### config.mk
export PLATFORM = asap7
export DESIGN_NAME = ptch_fusion_integ
export DESIGN_NICKNAME = d
export VERILOG_FILES = /design/src/rtl/ptch_fusion_integ.sv
export SDC_FILE = /design/constraint.sdc
export NUM_CORES = 1
export LEC_CHECK = 0
export ABC_AREA = 1
export BUFFER_PORTS_ARGS = -buffer_cell BUFx3_ASAP7_75t_R
export CAP_MARGIN = 5
export CORE_MARGIN = 0.75
export CORE_UTILIZATION = 28
export CORNER = WC
export CTS_BUF_LIST = BUFx2_ASAP7_75t_R BUFx4_ASAP7_75t_R BUFx8_ASAP7_75t_R
export CTS_CLUSTER_DIAMETER = 50
export DETAILED_ROUTE_END_ITERATION = 8
export PLACE_DENSITY_LB_ADDON = 0.2
export SLEW_MARGIN = 0
export SYNTH_ARGS = -nofsm -noshare
export SYNTH_HDL_FRONTEND = slang
export SYNTH_SLANG_ARGS = --single-unit
### constraint.sdc
# times in ps, capacitances in fF
create_clock -name clk -period 2340 [get_ports clk]
set_input_delay 0 -clock clk [delete_from_list [all_inputs] [get_ports clk]]
set_output_delay 0 -clock clk [all_outputs]
set_load 10 [all_outputs]
### src/rtl/ptch_fusion_integ.sv
// Pitch integrator with accel-based drift correction for the balance controller.
// Define PTCH_SAT_EN to clamp the pitch accumulator instead of letting it wrap.
module ptch_fusion_integ #(
    parameter logic [15:0] PTCH_RT_OFFSET = 16'h0050,
    parameter logic [15:0] AZ_OFFSET      = 16'h00A0,
    parameter int          ACC_SCALE      = 327,
    parameter int          FAST_CNT       = 256,
    parameter int          FAST_GAIN      = 8192,
    parameter int          SLOW_GAIN      = 1024
) (
    input  logic        clk,
    input  logic        rst_n,
    input  logic        vld,
    input  logic [15:0] ptch_rt,
    input  logic [15:0] AZ,
    output logic [15:0] ptch,
    output logic        ptch_vld,
    output logic        settled
);

    localparam int unsigned DW   = 16;
    localparam int unsigned PW   = 26;
    localparam int unsigned IW   = 27;
    localparam int unsigned CW   = 9;

    localparam logic signed [PW-1:0] SCALE  = PW'(ACC_SCALE);
    localparam logic signed [IW-1:0] FAST_G = IW'(FAST_GAIN);
    localparam logic signed [IW-1:0] SLOW_G = IW'(SLOW_GAIN);
    localparam logic [CW-1:0]        LAST   = CW'(FAST_CNT - 1);

    logic signed [IW-1:0] ptch_int;
    logic [CW-1:0]        cnt;

    logic signed [DW-1:0] ptch_rt_comp;
    logic signed [DW-1:0] az_comp;
    logic signed [PW-1:0] az_ext;
    logic signed [PW-1:0] acc_prod;
    logic signed [PW-1:0] acc_shift;
    logic signed [DW-1:0] ptch_acc;
    logic signed [DW-1:0] ptch_cur;
    logic signed [IW-1:0] gain;
    logic signed [IW-1:0] fus;
    logic signed [IW-1:0] rt_ext;
    logic signed [IW-1:0] ptch_nxt;

    // Offset correction and accel-derived pitch estimate
    always_comb begin
        ptch_rt_comp = $signed(ptch_rt) - $signed(PTCH_RT_OFFSET);
        az_comp      = $signed(AZ) - $signed(AZ_OFFSET);
        az_ext       = {{(PW-DW){az_comp[DW-1]}}, az_comp};
        acc_prod     = az_ext * SCALE;
        acc_shift    = acc_prod >>> 13;
        ptch_acc     = $signed(acc_shift[DW-1:0]);
        ptch_cur     = $signed(ptch_int[IW-1:IW-DW]);
        gain         = settled ? SLOW_G : FAST_G;
        fus          = (ptch_acc > ptch_cur) ? gain : -gain;
        rt_ext       = {{(IW-DW){ptch_rt_comp[DW-1]}}, ptch_rt_comp};
    end

`ifdef PTCH_SAT_EN
    logic signed [IW:0] sum_wide;

    // Wide sum then clamp to the 27b signed range
    always_comb begin
        sum_wide = {ptch_int[IW-1], ptch_int} - {rt_ext[IW-1], rt_ext} + {fus[IW-1], fus};
        if (sum_wide[IW] != sum_wide[IW-1]) begin
            ptch_nxt = sum_wide[IW] ? {1'b1, {(IW-1){1'b0}}} : {1'b0, {(IW-1){1'b1}}};
        end else begin
            ptch_nxt = sum_wide[IW-1:0];
        end
    end
`else
    always_comb begin
        ptch_nxt = ptch_int - rt_ext + fus;
    end
`endif

    always_ff @(posedge clk or negedge rst_n) begin
        if (!rst_n) begin
            ptch_int <= '0;
            ptch_vld <= 1'b0;
            settled  <= 1'b0;
            cnt      <= '0;
        end else begin
            ptch_vld <= vld;
            if (vld) begin
                ptch_int <= ptch_nxt;
                // Count stops once settled; the last fast sample still used FAST_GAIN
                if (!settled) begin
                    cnt <= cnt + 1'b1;
                    if (cnt == LAST) begin
                        settled <= 1'b1;
                    end
                end
            end
        end
    end

    assign ptch = ptch_int[IW-1:IW-DW];

endmodule
; Word level (Yosys, flattened, before mapping)
; Cells that the tools add are included.
[op_classes]
order_cmp = 1
bitwise_logic = 1
n_addsub = 6
n_mul = 1
n_reduce_logical = 1
muxes = 4
n_eq_ne = 1
[op_table]
columns = operator, n
row1 = adder 27 bit, 1
row2 = two-way mux 27 bit, 1
row3 = negator 14 -> 27 bit, 1
row4 = subtractor 27 x 16 -> 27 bit, 1
row5 = "multiplier 16 x 10 -> 26 bit, second input constant", 1
row6 = greater-than comparator 13 x 16 -> 1 bit, 1
row7 = "subtractor 16 x 8 -> 16 bit, second input constant", 1
row8 = "subtractor 16 x 9 -> 16 bit, second input constant", 1
row9 = two-way mux 14 bit, 1
row10 = "adder 9 x 1 -> 9 bit, second input constant", 1
row11 = "equality test 9 x 8 -> 1 bit, second input constant", 1
row12 = two-way mux 1 bit, 2
row13 = AND reduction 2 bit, 1
row14 = inverter 1 bit, 1
[word_totals]
inputBits = 35
ff_bits = 38
wordCells = 19

; Logic depth before layout (Yosys ltp)
; Gate-level depths: netlist (run 1).
[depth]
word_depth = 5
depth_mapped = 46

; Worst setup path after synthesis (run 1)
; OpenSTA, ideal clock, no wires.
[synth_timing]
kind = input -> register
startpoint = in AZ[6]
endpoint = reg ptch_int[26]
required_time_ps = 2305.7
path_buffers = 1
arrival_ps = 1853.3
setup_slack_ps = 452.4
path_stages = 41
cell_sequence = OR2x6 > NAND2x2 > NAND2x2 > NOR2x2 > NAND2x1 > NOR2x1 > XOR2x2 > BUFx2 > XOR2x2 > FAx1 > FAx1 > FAx1 > XOR2x2 > AND2x2 > AND2x2 > INVx1 > AOI21x1 > NOR2x2 > (+5 left out) > AOI21x1 > AOI21x1 > OAI21x1 > NAND2x2 > FAx1 > INVx1 > FAx1 > AND3x1 > OR3x1 > AND2x2 > AO221x1 > AO21x1 > AO21x1 > AO21x1 > AO32x1 > AO32x1 > AO21x1 > XOR2x2
[synth_between]
elab_chain_cells = 5
[synth_rtl]
columns = item, line
row1 = "start, declared", 15  ; input logic [15:0] AZ,
row2 = subtractor 16 x 9 -> 16 bit, 49  ; az_comp = $signed(AZ) - $signed(AZ_OFFSET);
row3 = multiplier 16 x 10 -> 26 bit, 51  ; acc_prod = az_ext * SCALE;
row4 = greater-than comparator 13 x 16 -> 1 bit, 56  ; fus = (ptch_acc > ptch_cur) ? gain : -gain;
row5 = two-way mux 27 bit, 56
row6 = adder 27 bit, 74  ; ptch_nxt = ptch_int - rt_ext + fus;
row7 = "end signal, assigned", 87  ; ptch_int <= ptch_nxt;
row8 = "end, declared", 31  ; logic signed [IW-1:0] ptch_int;
; Every way passes these cells.
; A chain may end at the register's enable or synchronous reset.

; Final worst setup path (run 1)
[layout_timing]
startpoint = in AZ[5]
endpoint = reg ptch_int[26]
; Same word-level chain as after synthesis.

==> results of run 1 <==
==> report_power, final <==
group	internal, W	leakage [nW]	switching, W
Sequential	0.0000229	90.5	0.00000869
Clock	0.00000354	12.1	0.00000588
Combinational	0.000145	966	0.000167
==> synth_stat cells (all sizes together), types with 3 or more instances <==
library cell,instances
OR3,8
AO21,72
AO22,5
BUF,32
DFFASRHQN,38
AND4,4
OAI22,3
OAI21,57
AOI21,50
INV,147
NAND2,79
AND2,82
AO221,4
XOR2,80
FA,57
OR2,6
OA21,9
NOR2,108
AOI211,4
AO32,3
NAND3,11
AND3,31
NOR3,11
XNOR2,18
==> registers in the layout, summed over array words and instances (netlist names) <==
name      cells
ptch_int     27
cnt           9
ptch_vld      1
settled       1
==> cell type report <==
cell class	count	area (µm²)
multi-input cells	709	83.5
clock inverters	3	0.248
tie cells	38	1.66
fillers	1906	263
flip-flops and latches	38	14.4
clock buffers	5	0.510
repair buffers	69	5.86
well taps	144	4.20
inverters	147	6.66
==> through the flow <==
| stage | util, % | setup slack [ps] | cell area (µm²) |
|---|---|---|---|
| floorplan | - | 452 | 109 |
| global placement | 30.3 | 276 | 115 |
| detailed placement | 30.3 | 254 | 115 |
| CTS | 30.8 | 347 | 117 |
| global route | 30.8 | 253 | 117 |
| finish | 30.8 | 348 | 117 |
==> worst max-delay path, delay by kind of cell <==
kind / cells / cell delay (ps)
buf+inv: 4 / 145
compound gates: 14 / 601
fa+ha+maj: 5 / 458
simple gates: 16 / 561
xor+xnor: 3 / 270
==> per-layer routing <==
layer  track usage (%)  vias up  share of wire, %
M1                   -     2925                 -
M2                13.7     4097                42
M3                12.7      184                52
M4               0.986       33               4.1
M5               0.785        0               1.4
M6                   0        0                 0
M7                   0        -                 0
==> cell usage in the layout, fill, tap and decap left out, types with 29 or more instances in the layout <==
| cell | n |
|---|---|
| AND2x2_ASAP7_75t_R | 81 |
| AND3x1_ASAP7_75t_R | 29 |
| AO21x1_ASAP7_75t_R | 72 |
| AOI21x1_ASAP7_75t_R | 50 |
| BUFx3_ASAP7_75t_R | 52 |
| DFFASRHQNx1_ASAP7_75t_R | 38 |
| FAx1_ASAP7_75t_R | 57 |
| INVx1_ASAP7_75t_R | 138 |
| NAND2x1_ASAP7_75t_R | 74 |
| NOR2x1_ASAP7_75t_R | 100 |
| OAI21x1_ASAP7_75t_R | 57 |
| TIEHIx1_ASAP7_75t_R | 38 |
| XOR2x2_ASAP7_75t_R | 79 |
==> final timing paths <==
kind	startpoint	endpoint
setup / recovery	AZ[5]	ptch_int[26]$_DFFE_PN0P_
hold / removal	rst_n	ptch_int[26]$_DFFE_PN0P_
setup reg to reg	ptch_int[25]$_DFFE_PN0P_	ptch_int[26]$_DFFE_PN0P_
hold reg to reg	ptch_int[22]$_DFFE_PN0P_	ptch_int[22]$_DFFE_PN0P_
max in group asynchronous	rst_n	ptch_int[15]$_DFFE_PN0P_
min in group clk	ptch_rt[3]	ptch_int[4]$_DFFE_PN0P_
==> timing repair <==
action                                 CTS  global route
endpoints found under the hold margin   53             0
setup endpoints to repair                0             0
hold buffers                            16             0
==> cells by family (layout without fill, tap and decap cells) <==
| group | Yosys count | in the layout | synth area share [%] |
|---|---|---|---|
| AND/OR/NAND/NOR | 344 | 344 | 30.8 |
| other | 1 | 38 | 0.0407 |
| adder cells (fa/ha/maj) | 57 | 57 | 10.8 |
| buffers and inverters | 179 | 224 | 8.85 |
| flip-flops | 38 | 38 | 13.4 |
| XOR/XNOR | 98 | 98 | 14.7 |
| AO/OA/AOI/OAI | 210 | 210 | 21.4 |
==> impl_summary.md, run 1 <==
STA
Static timing analysis puts the maximum clock frequency at 502 MHz. The hold violation total from the final report came to 0. In this run the tightest slew margin relative to its limit is 29.8%.

The actual transition at the worst max-transition pin is 225 ps. The count of pins over their slew limit is 0. Of the available clock period, the critical path in the final layout requires 85.1%. The aggregate negative setup slack is 0 ps. The final worst hold slack is 0.509 ps. Setup violations remaining at the end of the flow were counted as 0. Setup repair after global routing left no endpoint under its margin. The worst clock skew on the final layout is 6.87 ps.

Counting I/O delays and the setup requirement, the final critical path takes 1992 ps.

Placement
The HPWL after detailed placement is 1810 µm. Buffers placed on the I/O ports in this run total 52. At the end of routability-driven placement, the weighted congestion stood at 0.559.

The instance count after placement with tap cells included is 1129.

CTS
TritonCTS built the clock tree. TritonCTS created 5 clock buffers. The clock input transition at the sequential cells of the worst setup and hold paths is 41 ps. In this run the post-CTS setup repair buffer count came out at 0. The clock sink count is 38. The clock latency reported for the late side of the worst-skew pair is 86 ps. The number of H-tree branching levels is 2. CTS placed an instance of BUFx4_ASAP7_75t_R at the clock tree root. The maximum buffer depth of the clock tree is 2.

Floorplan
The die outline area is 445 µm². 53 I/O pins were placed. From left edge to right edge, the die measures 21.1 µm.

Row generation in the floorplan step produced 72 rows. The core region is 380 µm². The die span in y is 21.1 µm. The effective utilization at floorplan is 28.3%.

Synth
The synthesized design contains 38 register bits. The count of mapped cells out of synthesis is 927. In this run the biggest area consumer among cell types represents 13.4% of the synthesized area. After synthesis, the share of flip-flops with an asynchronous set or reset is 100%. The sequential share of the synthesized area is 13.4%. For this run, the number of Yosys warnings is 1. Sorting the synthesized cells by area gives the leading types as DFFASRHQNx1_ASAP7_75t_R (13%), XOR2x2_ASAP7_75t_R (12%), FAx1_ASAP7_75t_R (11%), NOR2x1_ASAP7_75t_R (8.1%), AND2x2_ASAP7_75t_R (6.6%). Summed over all instances, the cell type with the most area after synthesis is DFFASRHQNx1_ASAP7_75t_R. In this run the cell area of the synthesized design comes to 107 µm². The number of distinct library cell variants in the gate-level netlist after synthesis is 46. The mean instance size in the synthesized netlist is 0.116 µm². The main flop type after synthesis is DFFASRHQNx1_ASAP7_75t_R.

Finish
From synthesis to final layout, the design area changed by 8.93%. The final net count is 1100. The number of antenna diodes is 0.

Excluding fillers, the count of instances in the completed layout stands at 1153. Cells with a size suffix above 1 make up 29.3% of the layout.

Setup path
The critical path endpoint category is a flip-flop. The slack of the worst reg-to-reg path is 1156 ps. The depth of the most critical reg-to-reg path is 23.

The worst-path maximum fanout is 21. The required time of the critical path is 2399 ps. The classification of the worst setup path is input pin to flip-flop. The sort of element at the start of the critical path is an input pin. The cell with the most instances on the worst path is FAx1_ASAP7_75t_R. STA puts the critical path data arrival time at 2051 ps. The largest individual stage delay along the critical path comes from the cell XOR2x2_ASAP7_75t_R.

The biggest cell delay along the critical path is 145 ps.

Pwr
The leakage power is 1070 nW. The power consumption is 0.000354 W. VDD sags by at most 0.000822 V. For this design the ratio of total power to cell area is 3030 mW/mm².

Route
The routed design uses 84 µm of M4 wire. The starting DRC count in detailed routing is 116. After detailed routing, the wire length on M2 is 879 µm. The wire length on M3 is 1080 µm. The post-detailed-route count of antenna-violating nets is 0. The via-per-instance ratio is 6.28. The post-detailed-routing wire length is 2070 µm.

The first-pass iteration count of the detailed router is 3. After detailed routing, the number of remaining DRC violations is 0. Dividing the detail-routed wire length by the instance count gives 1.80 µm. The via count is 7239.

GRT
The total global routing track utilization is 5.86%. Entering global routing, the biggest net connects 39 pins. The first global-routing pass estimated 3370 µm of wire. The global route total overflow is 0. The number of global-route vias before repair is 7023.

Status
The flow ran to the end, and the final reports show no timing, DRC or antenna violations.

Job
Across the run, the number of max-cap violations was 0.

Hold path
The worst hold path belongs to the class input pin to async pin.
Power figures use the tool's default switching activity.
==> inputs of run 2 (changes only) <==
Settings changed: REMOVE_ABC_BUFFERS set to 1.
==> run 2 against run 1 <==
Net effect:
- clock power rose by 1%
- utilization fell by 0.057 points
- first-iteration DRC count fell by 10%
- worst setup slack got worse by 6.2 ps
- sequential cell count did not move
- sequential power fell by 2%
- die area did not move
- non-clock buffer count fell by 3
- sequential share of layout area barely moved
- cell count fell by 0.35%
- register-to-register slack barely moved
- combinational power barely moved
- critical path type unchanged
- highest routed layer unchanged
==> impl_summary.md, run 2 (same netlist as run 1, synthesis figures left out) <==
Job
The number of max-capacitance violations reported was 0 (unchanged).

STA
The peak clock frequency supported by timing was 500 MHz (-0.31%). The final clock period utilization by the worst path is 85.4% (+0.26 points). The max-slew headroom at the worst pin is 29.3% (-0.51 points). The final worst hold slack is 5.03 ps (+4.52 ps). The aggregate negative setup slack came to 0 ps (unchanged). The clock period minus worst slack came to 1998 ps (+6.19 ps). The hold violation total from the final report is 0 (unchanged). The setup-violating endpoint count in the final report is 0 (unchanged). The count of pins over their slew limit came to 0 (unchanged).

The worst clock skew on the final layout is 5.81 ps (-1.06 ps). Setup repair after global routing left no endpoint under its margin. The actual transition at the worst max-transition pin is 226 ps (+1.65 ps).

Finish
The register containing the most flip-flops in the final layout is ptch_int. In the layout the commonest cells are INVx1_ASAP7_75t_R (138), NOR2x1_ASAP7_75t_R (100), AND2x2_ASAP7_75t_R (81). The number of antenna diodes is 0 (unchanged).

The share of post-route cells with drive strength above 1 is 29.1% (-0.28 points). The design area was 117 µm² (-0.19%). Leaving out fill and tap cells, the most frequent cell in the layout is INVx1_ASAP7_75t_R.

The flip-flop count of the largest register after layout is 27 (unchanged). The largest registers in the layout are ptch_int (27), cnt (9). The final net count was 1097 (-0.27%).

The area growth from synthesis to layout is 8.72%.

CTS
The clock latency reported for the late side of the worst-skew pair came to 81 ps (-4 ps). The clock sink count is 38 (unchanged). The maximum buffer depth of the clock tree is 2 (unchanged).

The library cell used as clock root buffer is BUFx4_ASAP7_75t_R. The clock input transition at the sequential cells of the worst setup and hold paths came to 37 ps (-5 ps). The number of buffers inserted by hold repair at cts is 13 (-3). The TritonCTS clock tree is built.

The buffers inserted during post-CTS setup optimization came to 0 (unchanged). The number of H-tree branching levels is 2 (unchanged). The total CTS buffers is 5 (unchanged).

Route
The starting DRC count in detailed routing was 104 (-10%). The via count was 7209 (-0.41%). The final routed DRC violation total is 0 (unchanged). The post-detailed-route count of antenna-violating nets was 0 (unchanged). The via-per-instance ratio is 6.27 (about the same).

The first-pass iteration count of the detailed router is 2 (-1). The post-detailed-routing wire length came to 2020 µm (-2.7%). The wire length per cell was 1.75 µm (-2.4%).

Floorplan
The horizontal extent of the die was 21.1 µm (unchanged). The area of the core was 380 µm² (unchanged). The effective utilization at floorplan was 28.3% (unchanged). The die span in y is 21.1 µm (unchanged). The number of standard-cell rows in the floorplan is 72 (unchanged). The die outline area was 445 µm² (unchanged). The number of top-level design ports is 53 (unchanged).

Pwr
The peak supply drop is 0.000842 V (+2.5%). The leakage power was 1070 nW (-0.24%). The power consumption was 0.000353 W (-0.47%). The power density relative to cell area was 3020 mW/mm² (-0.28%).

Setup path
The number of buffer and inverter instances along the worst setup path is 4 (unchanged). The depth of the most critical reg-to-reg path is 23 (unchanged). The required time of the critical path is 2391 ps (-8 ps). STA classifies the critical path startpoint as an input pin. The most critical setup path has its endpoint at ptch_int[26]$_DFFE_PN0P_. By instance count, the cell type seen most on the critical path is FAx1_ASAP7_75t_R.

For this design, the slowest cell found on the critical path is XOR2x2_ASAP7_75t_R. The top cell family by delay on the critical path is compound AO/OA/AOI/OAI gates. By startpoint and endpoint, the worst setup path is classified as input pin to flip-flop. The biggest cell delay along the critical path is 145 ps (about the same). The worst setup path is captured at a flip-flop.

The count of cell instances traversed by the critical path is 42 (unchanged). The worst-path maximum fanout was 21 (unchanged). The slack of the worst reg-to-reg path is 1157 ps (about the same). The capture instance of the worst register-to-register path is ptch_int[26]$_DFFE_PN0P_. The most critical setup path has its startpoint at AZ[5]. In this run the critical register-to-register path is launched from ptch_int[22]$_DFFE_PN0P_. The worst path arrival time was 2049 ps (-2 ps).

Placement
The HPWL reported at the end of detailed placement is 1730 µm (-4.3%). The placement-stage cell area was 115 µm² (unchanged). The number of port buffers is 52 (unchanged). The final RePlAce weighted congestion is 0.554 (-0.90%).

GRT
The total global routing track utilization came to 5.78% (-0.087 points). The global route total overflow is 0 (unchanged). The wire length of the first global-routing pass is 3380 µm (+0.12%). The number of global-route vias before repair is 7188 (+2.3%). The pin count of the biggest net entering global routing is 39 (unchanged).

Hold path
The worst hold path cell count is 5. In this run the worst hold path is classified as input pin to flip-flop.

Status
The run finished with clean final reports.
## run 2: power by group
group | internal (W) | switching, W
logic | 0.000145 | 0.000166
registers | 0.0000229 | 0.00000823
clock network | 0.00000429 | 0.00000523
total | 0.000172 | 0.000179
## run 2: worst min-delay path by stage
stage                           from                      end  slack (ps)
after floorplan                rst_n       cnt[0]$_DFFE_PN0P_         -28
after global placement         rst_n       ptch_vld$_DFF_PN0_          41
after detailed placement       rst_n       ptch_vld$_DFF_PN0_          42
after CTS                 ptch_rt[2]  ptch_int[2]$_DFFE_PN0P_           1
after global routing      ptch_rt[0]  ptch_int[0]$_DFFE_PN0P_           3
final                     ptch_rt[2]  ptch_int[2]$_DFFE_PN0P_           5
## run 2: worst register-to-register path, stage by stage (launching register included)
cell and delay (ps):
DFFASRHQNx1_ASAP7_75t_R 115, INVx1_ASAP7_75t_R 43, XOR2x2_ASAP7_75t_R 61, AND4x1_ASAP7_75t_R 60, NAND3x1_ASAP7_75t_R 22, NOR2x1_ASAP7_75t_R 22
AOI21x1_ASAP7_75t_R 19, AOI21x1_ASAP7_75t_R 21, OAI21x1_ASAP7_75t_R 46, NAND2x2_ASAP7_75t_R 45, FAx1_ASAP7_75t_R 118, INVx1_ASAP7_75t_R 46
FAx1_ASAP7_75t_R 43, AND3x1_ASAP7_75t_R 40, OR3x1_ASAP7_75t_R 43, AND2x2_ASAP7_75t_R 35, AO221x1_ASAP7_75t_R 56, AO21x1_ASAP7_75t_R 45
AO21x1_ASAP7_75t_R 41, AO21x1_ASAP7_75t_R 44, AO32x1_ASAP7_75t_R 54, AO32x1_ASAP7_75t_R 54, AO21x1_ASAP7_75t_R 37, XOR2x2_ASAP7_75t_R 48
## run 2: metal layers
layer  vias to the layer above  wire length (µm)  track usage [%]
M7                           -                 0                0
M6                           0                 0                0
M5                           0                21            0.738
M4                          19                88            0.826
M3                         169              1050             12.5
M2                        4102               857             13.7
M1                        2919                 -                -
## run 2: area by class of cell
cell class              count  area (µm²)
tie cells                  38        1.66
repair buffers             66        5.64
flip-flops and latches     38        14.4
fillers                  1902         263
multi-input cells         709        83.5
well taps                 144        4.20
inverters                 147        6.66
clock buffers               6       0.685
clock inverters             1      0.0729
## run 2: metrics by stage
stage / utilization (%) / cells / setup slack (ps)
3_3_place_gp: 30.3 / 1129 / 268
2_1_floorplan: - / 932 / 468
4_1_cts: 30.7 / 1149 / 330
5_1_grt: 30.7 / 1149 / 243
3_5_place_dp: 30.3 / 1129 / 247
6_report: 30.7 / 1149 / 342
